--- src/rtl/gram64_reader_pkg.sv ---
// Shared definitions for the gram64 memory and its streaming reader.
package gram_pkg;

    localparam int GRAM_AW = 6;
    localparam int GRAM_DW = 16;

    typedef enum logic [1:0] {
        IDLE  = 2'd0,
        RUN   = 2'd1,
        DRAIN = 2'd2
    } rd_state_t;

endpackage

--- src/rtl/gram64_reader_if.sv ---
// Memory read port plus valid/ready word stream between the reader and its neighbours.
interface gram64_reader_if #(
    parameter int AW = 6,
    parameter int DW = 16
);
    logic [AW-1:0] mem_address;
    logic          mem_load;
    logic [DW-1:0] mem_out_w;
    logic [DW-1:0] rd_data;
    logic [AW-1:0] rd_addr;
    logic          rd_valid;
    logic          rd_ready;

    modport master (
        output mem_address, mem_load, rd_data, rd_addr, rd_valid,
        input  mem_out_w, rd_ready
    );

    modport slave (
        input  mem_address, mem_load, rd_data, rd_addr, rd_valid,
        output mem_out_w, rd_ready
    );
endinterface

--- src/rtl/gram64_reader.sv ---
// Burst read initiator: walks count addresses from base_addr and streams (addr, word) pairs.
module gram64_reader
    import gram_pkg::*;
#(
    parameter int AW = GRAM_AW,
    parameter int DW = GRAM_DW
) (
    input  logic            clk,
    input  logic            reset_n,
    input  logic            start,
    input  logic [AW-1:0]   base_addr,
    input  logic [AW:0]     count,
    input  logic            abort,
    output logic            busy,
    output logic            done,
    gram64_reader_if.master bus
);
    rd_state_t     state_q, state_d;
    logic [AW-1:0] ptr_q, ptr_d;
    logic [AW:0]   rem_q, rem_d;
    logic [DW-1:0] data_q, data_d;
    logic [AW-1:0] addr_q, addr_d;
    logic          valid_q, valid_d;
    logic          done_q, done_d;
    logic          cap;

    // A new word may be captured whenever the output slot is empty or being drained.
    assign cap = !valid_q || bus.rd_ready;

    always_ff @(posedge clk or negedge reset_n) begin
        if (!reset_n) begin
            state_q <= IDLE;
            ptr_q   <= '0;
            rem_q   <= '0;
            data_q  <= '0;
            addr_q  <= '0;
            valid_q <= 1'b0;
            done_q  <= 1'b0;
        end else begin
            state_q <= state_d;
            ptr_q   <= ptr_d;
            rem_q   <= rem_d;
            data_q  <= data_d;
            addr_q  <= addr_d;
            valid_q <= valid_d;
            done_q  <= done_d;
        end
    end

    always_comb begin
        state_d = state_q;
        ptr_d   = ptr_q;
        rem_d   = rem_q;
        data_d  = data_q;
        addr_d  = addr_q;
        valid_d = valid_q;
        done_d  = 1'b0;
        if (abort) begin
            // Pointer is deliberately left where the burst stopped.
            state_d = IDLE;
            rem_d   = '0;
            valid_d = 1'b0;
        end else begin
            unique case (state_q)
                IDLE: begin
                    if (start) begin
                        if (count != '0) begin
                            ptr_d   = base_addr;
                            rem_d   = count;
                            state_d = RUN;
                        end else begin
                            done_d = 1'b1;
                        end
                    end
                end
                RUN: begin
                    if (cap) begin
                        data_d  = bus.mem_out_w;
                        addr_d  = ptr_q;
                        valid_d = 1'b1;
                        ptr_d   = ptr_q + 1'b1;
                        rem_d   = rem_q - 1'b1;
                        if (rem_q == (AW+1)'(1)) state_d = DRAIN;
                    end
                end
                DRAIN: begin
                    if (valid_q && bus.rd_ready) begin
                        valid_d = 1'b0;
                        done_d  = 1'b1;
                        state_d = IDLE;
                    end
                end
                default: state_d = IDLE;
            endcase
        end
    end

    assign bus.mem_address = ptr_q;
    assign bus.mem_load    = 1'b0;
    assign bus.rd_data     = data_q;
    assign bus.rd_addr     = addr_q;
    assign bus.rd_valid    = valid_q;
    assign busy            = (state_q != IDLE);
    assign done            = done_q;
endmodule

--- src/flat_wrapper.sv ---
// flat-port wrapper written by rule: the top's interface ports become plain ports
module gram64_reader_flat import gram_pkg::*;
#(
    parameter int AW = GRAM_AW,
    parameter int DW = GRAM_DW
)
  (clk, reset_n, start, base_addr, count, abort, busy, done, bus_mem_address, bus_mem_load, bus_rd_data, bus_rd_addr, bus_rd_valid, bus_mem_out_w, bus_rd_ready);
  gram64_reader_if #(.AW(AW), .DW(DW)) bus_i ();
  input  logic clk;
  input  logic reset_n;
  input  logic start;
  input  logic [AW-1:0] base_addr;
  input  logic [AW:0] count;
  input  logic abort;
  output logic busy;
  output logic done;
  output wire logic [$bits(bus_i.mem_address)-1:0] bus_mem_address;
  output wire logic [$bits(bus_i.mem_load)-1:0] bus_mem_load;
  output wire logic [$bits(bus_i.rd_data)-1:0] bus_rd_data;
  output wire logic [$bits(bus_i.rd_addr)-1:0] bus_rd_addr;
  output wire logic [$bits(bus_i.rd_valid)-1:0] bus_rd_valid;
  input wire logic [$bits(bus_i.mem_out_w)-1:0] bus_mem_out_w;
  input wire logic [$bits(bus_i.rd_ready)-1:0] bus_rd_ready;
  assign bus_mem_address = bus_i.mem_address;
  assign bus_mem_load = bus_i.mem_load;
  assign bus_rd_data = bus_i.rd_data;
  assign bus_rd_addr = bus_i.rd_addr;
  assign bus_rd_valid = bus_i.rd_valid;
  assign bus_i.mem_out_w = bus_mem_out_w;
  assign bus_i.rd_ready = bus_rd_ready;
  gram64_reader #(.AW(AW), .DW(DW)) u_core (.clk(clk), .reset_n(reset_n), .start(start), .base_addr(base_addr), .count(count), .abort(abort), .busy(busy), .done(done), .bus(bus_i));
endmodule
--- config.mk ---
export PLATFORM = ihp-sg13g2
export DESIGN_NAME = gram64_reader_flat
export DESIGN_NICKNAME = d
export VERILOG_FILES = /design/src/rtl/gram64_reader_pkg.sv /design/src/rtl/gram64_reader_if.sv /design/src/rtl/gram64_reader.sv /design/src/flat_wrapper.sv
export SDC_FILE = /design/constraint.sdc
export NUM_CORES = 1
export LEC_CHECK = 0
export ABC_CLOCK_PERIOD_IN_PS = 3200
export BUFFER_PORTS_ARGS = -buffer_cell sg13g2_buf_2
export CAP_MARGIN = 20
export CORE_MARGIN = 20
export CORE_UTILIZATION = 30
export DETAILED_ROUTE_END_ITERATION = 10
export GPL_TIMING_DRIVEN = 0
export PLACE_DENSITY_LB_ADDON = 0.15
export SLEW_MARGIN = 5
export SYNTH_ARGS = -nofsm -noshare
export SYNTH_HDL_FRONTEND = slang
export SYNTH_SLANG_ARGS = --single-unit
--- constraint.sdc ---
create_clock -name clk -period 3.2 [get_ports clk]
set_input_delay 0.32 -clock clk [delete_from_list [all_inputs] [get_ports clk]]
set_output_delay 0.32 -clock clk [all_outputs]
set_load 0.03 [all_outputs]
==> summary.txt, run 1 <==
Run status
  – Status: finished clean

Floorplanning
  – Die area: approximately 22000 um^2
  – Initial Util: 0.317
  – # IOs: between 60 and 70
  – Row count: 27
  – Chip Width: 148 um
  – Tap cells: 0
  – Core area: about 11000 um^2
  – Die height: about 150 um

Run
  – Max-Cap Viols: 0

Route
  – Wire length per cell: 28.1 um
  – DR iter-0 viols: 42
  – Final WL: 7680 um
  – Routed Antenna Nets: 0
  – DR pass1 iterations: 3
  – # DRC: 0
  – Via count: between 1.5k and 2k
  – Avg Vias per Cell: between 5 and 6

Worst setup path
  – Crit start category: flip-flop
  – CP endpoint kind: flip-flop
  – CP bufs+invs: 4
  – Crit-path max cell delay: 300 ps
  – Worst Path Arrival: 1630 ps
  – Crit path top cell by count: buf_1
  – Crit path max-delay family: buffers and inverters
  – Slowest CP cell: nor4_1
  – Critical path cell sequence: buf_8, buf_1, or2_2, nor4_2, nor4_1, buf_2, buf_1, o21ai_1, a22oi_1
  – Max Fanout on Critical Path: 8
  – Worst endpoint required time: 3300 ps
  – Type of the worst setup path: flip-flop to flip-flop

Clock network
  – Post_cts resized: 0
  – CTS tree: done
  – Htree depth: 3
  – Clock Pin Slew Worst Setup and Hold Paths: 50 ps
  – CTS buffer count: 9
  – Total clock sinks: 39
  – Clock buffer depth: 2
  – Later-pin clock latency in the skew report: 230 ps
  – Root Buffer: buf_4
  – Post-CTS Hold Buffers: 0
  – # Post-CTS Setup Buffers: 0

STA
  – WHS: 264 ps
  – RSZ-0062 raised after global routing: no
  – Clk_skew: approximately 5.3 ps
  – Slew Limit Fails: 0
  – Max Clk Rate: around 0.65 GHz
  – Slew Limit Headroom: 0.824
  – Max-fanout violation count: 0
  – Worst-margin pin slew: about 440 ps
  – Fin. Hold Viols: 0
  – Final setup TNS: 0 ps
  – Period Utilization, post-route: 0.479
  – Minimum clock period after layout: between 1500 and 2000 ps
  – Setup violators final: 0

Power
  – PD cells: around 480 nW/um^2
  – Max VDD drop: slightly above 3 mV
  – Clk pwr share: 0.105
  – Switching share of power: 0.317
  – Int Pwr: between 1000 and 1500 uW
  – Logic pwr share: 0.391
  – Flop pwr share: 0.504
  – Static leakage: around 0.44 uW
  – NetSw: approximately 660 uW

Placement
  – GP Congestion: roughly 0.53
  – Final HPWL DP: 6080 um
  – IO buf count: 64

Synthesis
  – Synth Warn #: 1
  – Post-Syn Nets: 217
  – Register bit total from synthesis: 39
  – Yosys top cell by area: dfrbpq_1
  – Yosys cell types: 28
  – Top-area cell type share of the netlist area: 0.548
  – Synth area leaders: dfrbpq_1 55%, mux2_1 15%, o21ai_1 4.9%
  – Mean Syn Cell Area: between 15 and 20 um^2
  – Post-Syn Instances: about 180
  – Sequential cell area fraction in the yosys report: 0.548
  – Area of the mapped netlist: about 3500 um^2

Global route
  – Gr usage total: 0.0491
  – Initial antenna violation count: 0
  – First-pass GRT wire length: approximately 11000 um
  – Vias in the first global route: 1711
  – Largest net degree at the start of global routing: 9
  – Grt total ovfl: 0

Hold path
  – HP Class: input pin to flip-flop

Layout
  – Fillers: roughly 700
  – Sequential standard cell area: 1910 um^2
  – NumNets Final: just over 300
  – Antenna cells: 0
  – Share of cells above drive strength 1: 0.300
  – Multi-input gate area: ~1400 um^2
  – Area Growth Syn to Fin: 23.9%
==> metrics by stage <==
stage	setup WS [ps]	power (uW)	area [um^2]	util	instances
3_3_place_gp	1800	1850	4060	0.370	247
3_5_place_dp	1640	1870	4180	0.381	263
6_report	1670	2070	4320	0.393	273
5_1_grt	1480	2190	4320	0.393	273
4_1_cts	1620	2100	4320	0.393	273
2_1_floorplan	2040	1590	3480	-	183
==> worst reg2reg max path, stage delays in order, from the launching register on <==
cell      delay (ps)
dfrbpq_1         190
buf_8             70
buf_1            140
or2_2            140
nor4_2            70
nor4_1           300
buf_2            170
buf_1            150
o21ai_1           70
a22oi_1           90
==> synth_stat cells (all sizes together) <==
cell type	number
dfrbpq	39
mux2	28
o21ai	19
nor2	13
nand2	12
a21oi	11
buf	11
nor3	8
inv	7
a22oi	5
and2	5
nand2b	5
nand3	5
nor4	3
nor2b	2
or2	2
or4	2
a21o	1
a221oi	1
and3	1
nand3b	1
or3	1
tielo	1
==> power groups by stage <==
stage,logic [uW],clock network (uW),registers (uW)
final,808,218,1040
after global routing,881,241,1070
after CTS,824,225,1050
after detailed placement,821,0,1050
after global placement,805,0,1050
after floorplan,393,0,1200
==> cells by family (layout without fill, tap and decap cells) <==
family	Yosys count	count (layout)	synth area share
buffers and inverters	18	108	0.0453
AOI/OAI and AO/OA	37	37	0.102
and+or+nand+nor	60	60	0.157
DFF	39	39	0.548
muxes	28	28	0.146
other	1	1	0.00208
==> final timing paths <==
kind                                   start                   endpoint  slack [ps]  cells after the start
max                        u_core.state_q[1]  u_core.bus.mem_address[4]        1670                      9
min                             base_addr[0]  u_core.bus.mem_address[0]         260                      3
max reg2reg                u_core.state_q[1]  u_core.bus.mem_address[4]        1670                      9
min reg2reg                  u_core.rem_q[5]            u_core.rem_q[5]         310                      2
max in group asynchronous            reset_n      u_core.bus.rd_addr[1]        2500                      3
min in group asynchronous            reset_n          u_core.state_q[1]         450                      2
==> state kept, by name, indices dropped and copies added, names as in the netlist <==
signal	count
u_core.bus.mem_address	6
u_core.bus.rd_addr	6
u_core.bus.rd_data	16
u_core.bus.rd_valid	1
u_core.done	1
u_core.rem_q	7
u_core.state_q	2
==> final cells by class <==
class,instances,area share
clock inverter,1,0.00126
tie,1,0.00168
buffer,11,0.0277
clock buffer,9,0.0303
sequential,39,0.443
inverter,7,0.00883
timing repair buffer,80,0.161
multi-input combinational,125,0.326
==> metal layers <==
layer / global-route usage / vias up / share of wire / wire length (um)
Metal2: 0.108 / 723 / 0.48 / 3710
Metal3: 0.0899 / 4 / 0.51 / 3950
Metal4: 0 / 0 / 0.0018 / 14
Metal1: - / 850 / - / -
Metal5: 0 / - / 0 / 0
==> cell usage in the layout, fill, tap and decap left out, drive strengths merged <==
cell type | netlist | final
a21oi | 11 | 11
or2 | 2 | 2
o21ai | 19 | 19
a21o | 1 | 1
nor3 | 8 | 8
nand3 | 5 | 5
nand3b | 1 | 1
tielo | 1 | 1
a22oi | 5 | 5
and2 | 5 | 5
buf | 11 | 100
nand2 | 12 | 12
dfrbpq | 39 | 39
nand2b | 5 | 5
or3 | 1 | 1
mux2 | 28 | 28
nor4 | 3 | 3
a221oi | 1 | 1
or4 | 2 | 2
nor2 | 13 | 13
nor2b | 2 | 2
and3 | 1 | 1
inv | 7 | 8
No activity file was read; power rests on OpenSTA's default activity.
==> run 2: changes to the inputs <==
ABC_CLOCK_PERIOD_IN_PS = 1410   (was 3200)
clock period = 1.41 ns   (was 3.2 ns; I/O delays follow)
==> run 2 against run 1 <==
  * Global-route usage about the same
  * Clock-buffer cell count unchanged
  * Total power increased by 130%
  * First-iteration DRC count decreased by 7.1%
  * Critical endpoint is now u_core.state_q[0]
==> summary.txt, run 2 (synthesis results as in run 1) <==
Layout
  – Area Growth Syn to Fin: 26.4%
  – Commonest non-fill, non-tap cell in the layout: buf_2
  – Fillers: 708 (+0.43%)
  – Share of cells above drive strength 1: 0.314 (+0.0139)
  – Antenna cells: 0 (unchanged)
  – Final std cells w/o fill: 280 (+2.6%)
  – Max reg flops: 16 (unchanged)
  – Most frequent cells in the layout: 69 x buf_2, 39 x dfrbpq_1, 28 x mux2_1
  – Multi-input gate area: 1430 um^2 (+1.3%)
  – NumNets Final: 315 (+2.3%)
  – Sequential standard cell area: 1910 um^2 (unchanged)
  – Design area: 4400 um^2 (+2.0%)

Global route
  – Gr usage total: 0.0494 (+0.000370)
  – Grt total ovfl: 0 (unchanged)
  – Largest net degree at the start of global routing: 9 (unchanged)
  – Vias in the first global route: 1720 (+0.53%)
  – Initial antenna violation count: 0 (unchanged)
  – First-pass GRT wire length: 11500 um (+0.69%)

Power
  – Static leakage: 0.430 uW (-1.4%)
  – Clk pwr share: 0.104 (about the same)
  – Max VDD drop: 6.95 mV (+130%)
  – Switching share of power: 0.318 (+0.000383)
  – Logic pwr share: 0.397 (+0.006)
  – Int Pwr: 3240 uW (+130%)
  – Flop pwr share: 0.499 (-0.005)
  – PD cells: 1080 nW/um^2 (+130%)
  – NetSw: 1510 uW (+130%)

Floorplanning
  – Initial Util: 0.317 (unchanged)
  – Die height: 148 um (unchanged)
  – Core area: 11000 um^2 (unchanged)
  – Die area: 21800 um^2 (unchanged)
  – # IOs: 66 (unchanged)
  – Tap cells: 0 (unchanged)
  – Chip Width: 148 um (unchanged)
  – Row count: 27 (unchanged)

Placement
  – Cell Area, Placed: 4180 um^2 (unchanged)
  – Final HPWL DP: 6080 um (unchanged)
  – IO buf count: 64 (unchanged)
  – Placed cell count: 263 (unchanged)
  – GP Congestion: 0.526 (unchanged)

STA
  – Fin. Hold Viols: 0 (unchanged)
  – WHS: 85.9 ps (-178 ps)
  – Period Utilization, post-route: 0.929 (+0.450)
  – RSZ-0062 raised after global routing: no
  – Worst-margin pin slew: 447 ps (+6.14 ps)
  – Max Clk Rate: 0.764 GHz (+17%)
  – Setup violators final: 0 (unchanged)
  – Max-fanout violation count: 0 (unchanged)
  – Slew Limit Fails: 0 (unchanged)
  – Final setup TNS: 0 ps (unchanged)
  – Clk_skew: 7.00 ps (+1.68 ps)
  – Slew Limit Headroom: 0.822 (-0.00245)
  – Minimum clock period after layout: 1310 ps (-223 ps)

Worst setup path
  – Crit path max-delay family: simple AND/OR/NAND/NOR gates
  – Max Fanout on Critical Path: 8 (unchanged)
  – Critical path cell sequence: buf_8, buf_2, or2_2, nor4_2, buf_1, a221oi_1, nor2_2, mux2_1
  – Slowest CP cell: nor4_2
  – Crit-path max cell delay: 230 ps (-70 ps)
  – Crit start category: flip-flop
  – WP depth: 8 (-1)
  – CP bufs+invs: 3 (-1)
  – Worst endpoint required time: 1530 ps (-1770 ps)
  – Reg2Reg Depth: 8 (-1)
  – Type of the worst setup path: flip-flop to flip-flop
  – Worst Path Arrival: 1430 ps (-200 ps)
  – CP endpoint kind: flip-flop

Route
  – Routed Antenna Nets: 0 (unchanged)
  – Via count: 1606 (+1.8%)
  – # DRC: 0 (unchanged)
  – DR iter-0 viols: 39 (-7.1%)
  – DR pass1 iterations: 4 (+1)
  – Final WL: 7760 um (+1.1%)
  – Wire length per cell: 27.7 um (-1.4%)
  – Avg Vias per Cell: 5.74 (-0.71%)

Clock network
  – Root Buffer: buf_4
  – Post-CTS Hold Buffers: 0 (unchanged)
  – Later-pin clock latency in the skew report: 230 ps (about the same)
  – Clock buffer depth: 2 (unchanged)
  – Htree depth: 3 (unchanged)
  – CTS tree: done
  – Clock Pin Slew Worst Setup and Hold Paths: 40 ps (about the same)
  – CTS buffer count: 9 (unchanged)
  – Total clock sinks: 39 (unchanged)

Hold path
  – HP Class: input pin to flip-flop
  – Hold path depth: 3 (unchanged)

Run
  – Max-Cap Viols: 0 (unchanged)

Run status
  – Status: finished clean
run 2: worst min-delay path, delay by kind of cell:
| family | cells | cell delay (ps) |
|---|---|---|
| buf+inv | 1 | 60 |
| simple gates | 2 | 90 |
run 2: path summary, 6_finish.rpt:
kind / from / endpoint / slack, ps
setup / recovery: u_core.state_q[0] / u_core.state_q[0] / 100
hold / removal: base_addr[0] / u_core.bus.mem_address[0] / 90
setup reg to reg: u_core.state_q[0] / u_core.state_q[0] / 100
hold reg to reg: u_core.rem_q[5] / u_core.rem_q[5] / 310
max in group asynchronous: reset_n / u_core.bus.rd_addr[1] / 890
min in group asynchronous: reset_n / u_core.state_q[1] / 270
run 2: area by class of cell:
cell class | count | area share
Sequential cell | 39 | 0.434
Multi-Input combinational cell | 125 | 0.324
Timing Repair Buffer | 87 | 0.174
Clock buffer | 9 | 0.0297
Buffer | 11 | 0.0272
Inverter | 7 | 0.00866
Tie cell | 1 | 0.00165
Clock inverter | 1 | 0.00124
run 2: layer usage:
metal	GRT usage	share of wire	vias to the layer above	wire, um
Metal5	0	0	-	0
Metal4	0	0.0030	0	23
Metal3	0.0902	0.51	6	4000
Metal2	0.109	0.48	735	3740
Metal1	-	-	865	-
run 2: repair_timing:
action                                  in CTS  in global routing
endpoints found under the hold margin        0                  0
endpoints found under the setup margin       7                 29
resized for setup                            3                  5
pin swaps                                    2                  4
setup buffers                                1                  6
run 2: per-stage QoR:
step                worst slack (ps)   util  total power, uW
floorplan                        263      -             3610
global placement                 121  0.370             4200
detailed placement              -152  0.381             4250
CTS                             5.83  0.396             4760
global route                    21.1  0.401             5020
finish                           101  0.401             4750
run 2: power by group through the flow:
stage                     Clock (uW)  Sequential, uW  Combinational [uW]
after floorplan                    0            2720                 893
after global placement             0            2380                1830
after detailed placement           0            2390                1860
after CTS                        510            2370                1880
after global routing             546            2420                2050
final                            496            2370                1890
==> run 3: changes to the inputs <==
==> constraint.sdc (replaced) <==
create_clock -name clk -period 1.41 [get_ports clk]
set_input_delay 0.0705 -clock clk [delete_from_list [all_inputs] [get_ports clk]]
set_output_delay 0.0705 -clock clk [all_outputs]
set_load 0.03 [all_outputs]
==> run 3 against run 2 <==
  * Critical path type unchanged
  * Global-route usage is the same
  * Clock power is essentially flat
  * Largest cell class unchanged
  * Hold slack lost 59 ps
  * Utilization grew 0.15 points
  * Clock skew shrank 1.3 ps
  * Total power is essentially flat
  * Via count shrank 0.12%
  * Combinational power is essentially flat
  * Register-to-register slack is essentially flat
  * Sequential cell count is the same
==> summary.txt, run 3 (synthesis results as in run 1) <==
Layout
  – Max reg flops: 16 (unchanged)
  – Design area: 4420 um^2 (+0.37%)
  – Area Growth Syn to Fin: 26.8%
  – Multi-input gate area: 1430 um^2 (unchanged)
  – Most frequent cells in the layout: 69 x buf_2, 39 x dfrbpq_1, 28 x mux2_1
  – Fillers: 708 (unchanged)
  – Sequential standard cell area: 1910 um^2 (unchanged)
  – NumNets Final: 316 (+0.32%)
  – Commonest non-fill, non-tap cell in the layout: buf_2
  – Share of cells above drive strength 1: 0.313 (-0.00112)
  – Antenna cells: 0 (unchanged)

STA
  – Slew Limit Headroom: 0.822 (about the same)
  – Minimum clock period after layout: 1310 ps (+0.0970 ps)
  – Max-fanout violation count: 0 (unchanged)
  – Clk_skew: 5.68 ps (-1.32 ps)
  – Setup violators final: 0 (unchanged)
  – Fin. Hold Viols: 0 (unchanged)
  – Final setup TNS: 0 ps (unchanged)
  – Worst-margin pin slew: 447 ps (+0.108 ps)
  – RSZ-0062 raised after global routing: no
  – Period Utilization, post-route: 0.929 (about the same)
  – Final WS setup: 100 ps (-0.0970 ps)
  – Max Clk Rate: 0.764 GHz (about the same)
  – Slew Limit Fails: 0 (unchanged)

Worst setup path
  – Max Fanout on Critical Path: 8 (unchanged)
  – Type of the worst setup path: flip-flop to flip-flop
  – Worst Path Arrival: 1430 ps (about the same)
  – Crit start category: flip-flop
  – Setup slack, reg-to-reg: 100 ps (about the same)
  – CP endpoint kind: flip-flop
  – Worst endpoint required time: 1530 ps (about the same)

Global route
  – Initial antenna violation count: 0 (unchanged)
  – Grt total ovfl: 0 (unchanged)
  – Gr usage total: 0.0494 (unchanged)
  – Most used routing layer: Metal2
  – Global routing Metal2 resource utilization: 0.109 (unchanged)
  – Vias in the first global route: 1720 (unchanged)
  – Largest net degree at the start of global routing: 9 (unchanged)
  – GRT Metal3 Usage: 0.0902 (unchanged)
  – Metal4 usage in global routing: 0 (unchanged)
  – First-pass GRT wire length: 11500 um (unchanged)

Clock network
  – Later-pin clock latency in the skew report: 230 ps (about the same)
  – Htree depth: 3 (unchanged)
  – Total clock sinks: 39 (unchanged)
  – CTS buffer count: 9 (unchanged)
  – Clock Pin Slew Worst Setup and Hold Paths: 40 ps (about the same)
  – Clock buffer depth: 2 (unchanged)
  – CTS tree: done
  – Root Buffer: buf_4

Placement
  – Final HPWL DP: 6080 um (unchanged)
  – Cell Area, Placed: 4180 um^2 (unchanged)
  – Worst slack at placement: -152 ps (unchanged)
  – GP Congestion: 0.526 (unchanged)
  – IO buf count: 64 (unchanged)

Route
  – DR iter-0 viols: 46 (+18%)
  – Routed Antenna Nets: 0 (unchanged)
  – Final WL: 7780 um (+0.26%)
  – Via count: 1604 (-0.12%)
  – # DRC: 0 (unchanged)
  – Metal2 Wirelength: 3780 um (+0.96%)
  – Metal3 wire length: 3990 um (about the same)
  – DR pass1 iterations: 4 (unchanged)
  – Routed wl Metal4: 9 um (-61%)
  – Wire length per cell: 27.7 um (about the same)
  – Avg Vias per Cell: 5.71 (-0.48%)

Run
  – Max-Cap Viols: 0 (unchanged)

Power
  – Clk pwr share: 0.104 (about the same)
  – Logic pwr share: 0.398 (about the same)
  – PD cells: 1080 nW/um^2 (-0.37%)
  – Static leakage: 0.429 uW (-0.18%)
  – Flop pwr share: 0.498 (about the same)
  – NetSw: 1510 uW (-0.10%)
  – Switching share of power: 0.317 (about the same)
  – Max VDD drop: 6.95 mV (about the same)
  – Int Pwr: 3240 uW (about the same)

Hold path
  – HP Class: input pin to flip-flop

Floorplanning
  – Die area: 21800 um^2 (unchanged)
  – # IOs: 66 (unchanged)
  – Core area: 11000 um^2 (unchanged)
  – Die height: 148 um (unchanged)
  – Tap cells: 0 (unchanged)
  – Chip Width: 148 um (unchanged)
  – Initial Util: 0.317 (unchanged)
  – Row count: 27 (unchanged)

Run status
  – Status: finished clean
run 3: cell count changes in the layout (fill, tap and decap cells not counted), sizes merged:
| cell | change |
|---|---|
| dlygate4sd3 | +1 |
run 3: timing repair:
action | 4_1_cts | 5_1_grt
endpoints found under the setup margin | 7 | 29
hold buffers | 0 | 1
setup buffers | 1 | 6
endpoints found under the hold margin | 0 | 1
pin swaps | 2 | 4
resized for setup | 3 | 5
run 3: worst paths after layout:
kind,from,end,cells past startpoint
setup / recovery,u_core.state_q[0],u_core.state_q[0],8
hold / removal,bus_mem_out_w[9],u_core.bus.rd_data[9],2
setup reg to reg,u_core.state_q[0],u_core.state_q[0],8
hold reg to reg,u_core.rem_q[5],u_core.rem_q[5],2
max in group asynchronous,reset_n,u_core.bus.rd_addr[1],3
min in group asynchronous,reset_n,u_core.state_q[1],2
run 3: routing by layer:
layer | part of all wire | vias to the layer above
Metal1 | - | 865
Metal2 | 0.49 | 737
Metal3 | 0.51 | 2
Metal4 | 0.0012 | 0
Metal5 | 0 | -
run 3: layout make-up:
class                      count  share of cell area
buffer                        11              0.0271
clock buffer                   9              0.0296
clock inverter                 1             0.00123
inverter                       7             0.00862
multi-input combinational    125               0.323
sequential                    39               0.432
tie                            1             0.00164
timing repair buffer          88               0.177
run 3: power by group through the flow:
stage,Sequential [uW],Clock (uW),Combinational (uW)
after floorplan,2720,0,893
after global placement,2380,0,1830
after detailed placement,2390,0,1860
after CTS,2370,510,1880
after global routing,2420,546,2050
final,2370,495,1890
run 3: critical path, cell delays in order (launching register included):
cell      delay, ps
dfrbpq_1        180
buf_8            70
buf_2           100
or2_2           160
nor4_2          230
buf_1           140
a221oi_1         50
nor2_2           90
mux2_1          170
run 3: through the flow:
stage	total power, uW	util	hold WS [ps]	instances
6_report	4750	0.403	26.8	281
5_1_grt	5020	0.403	7.01	281
4_1_cts	4760	0.396	6.32	274
3_5_place_dp	4250	0.381	254	263
3_3_place_gp	4200	0.370	258	247
2_1_floorplan	3610	-	168	183
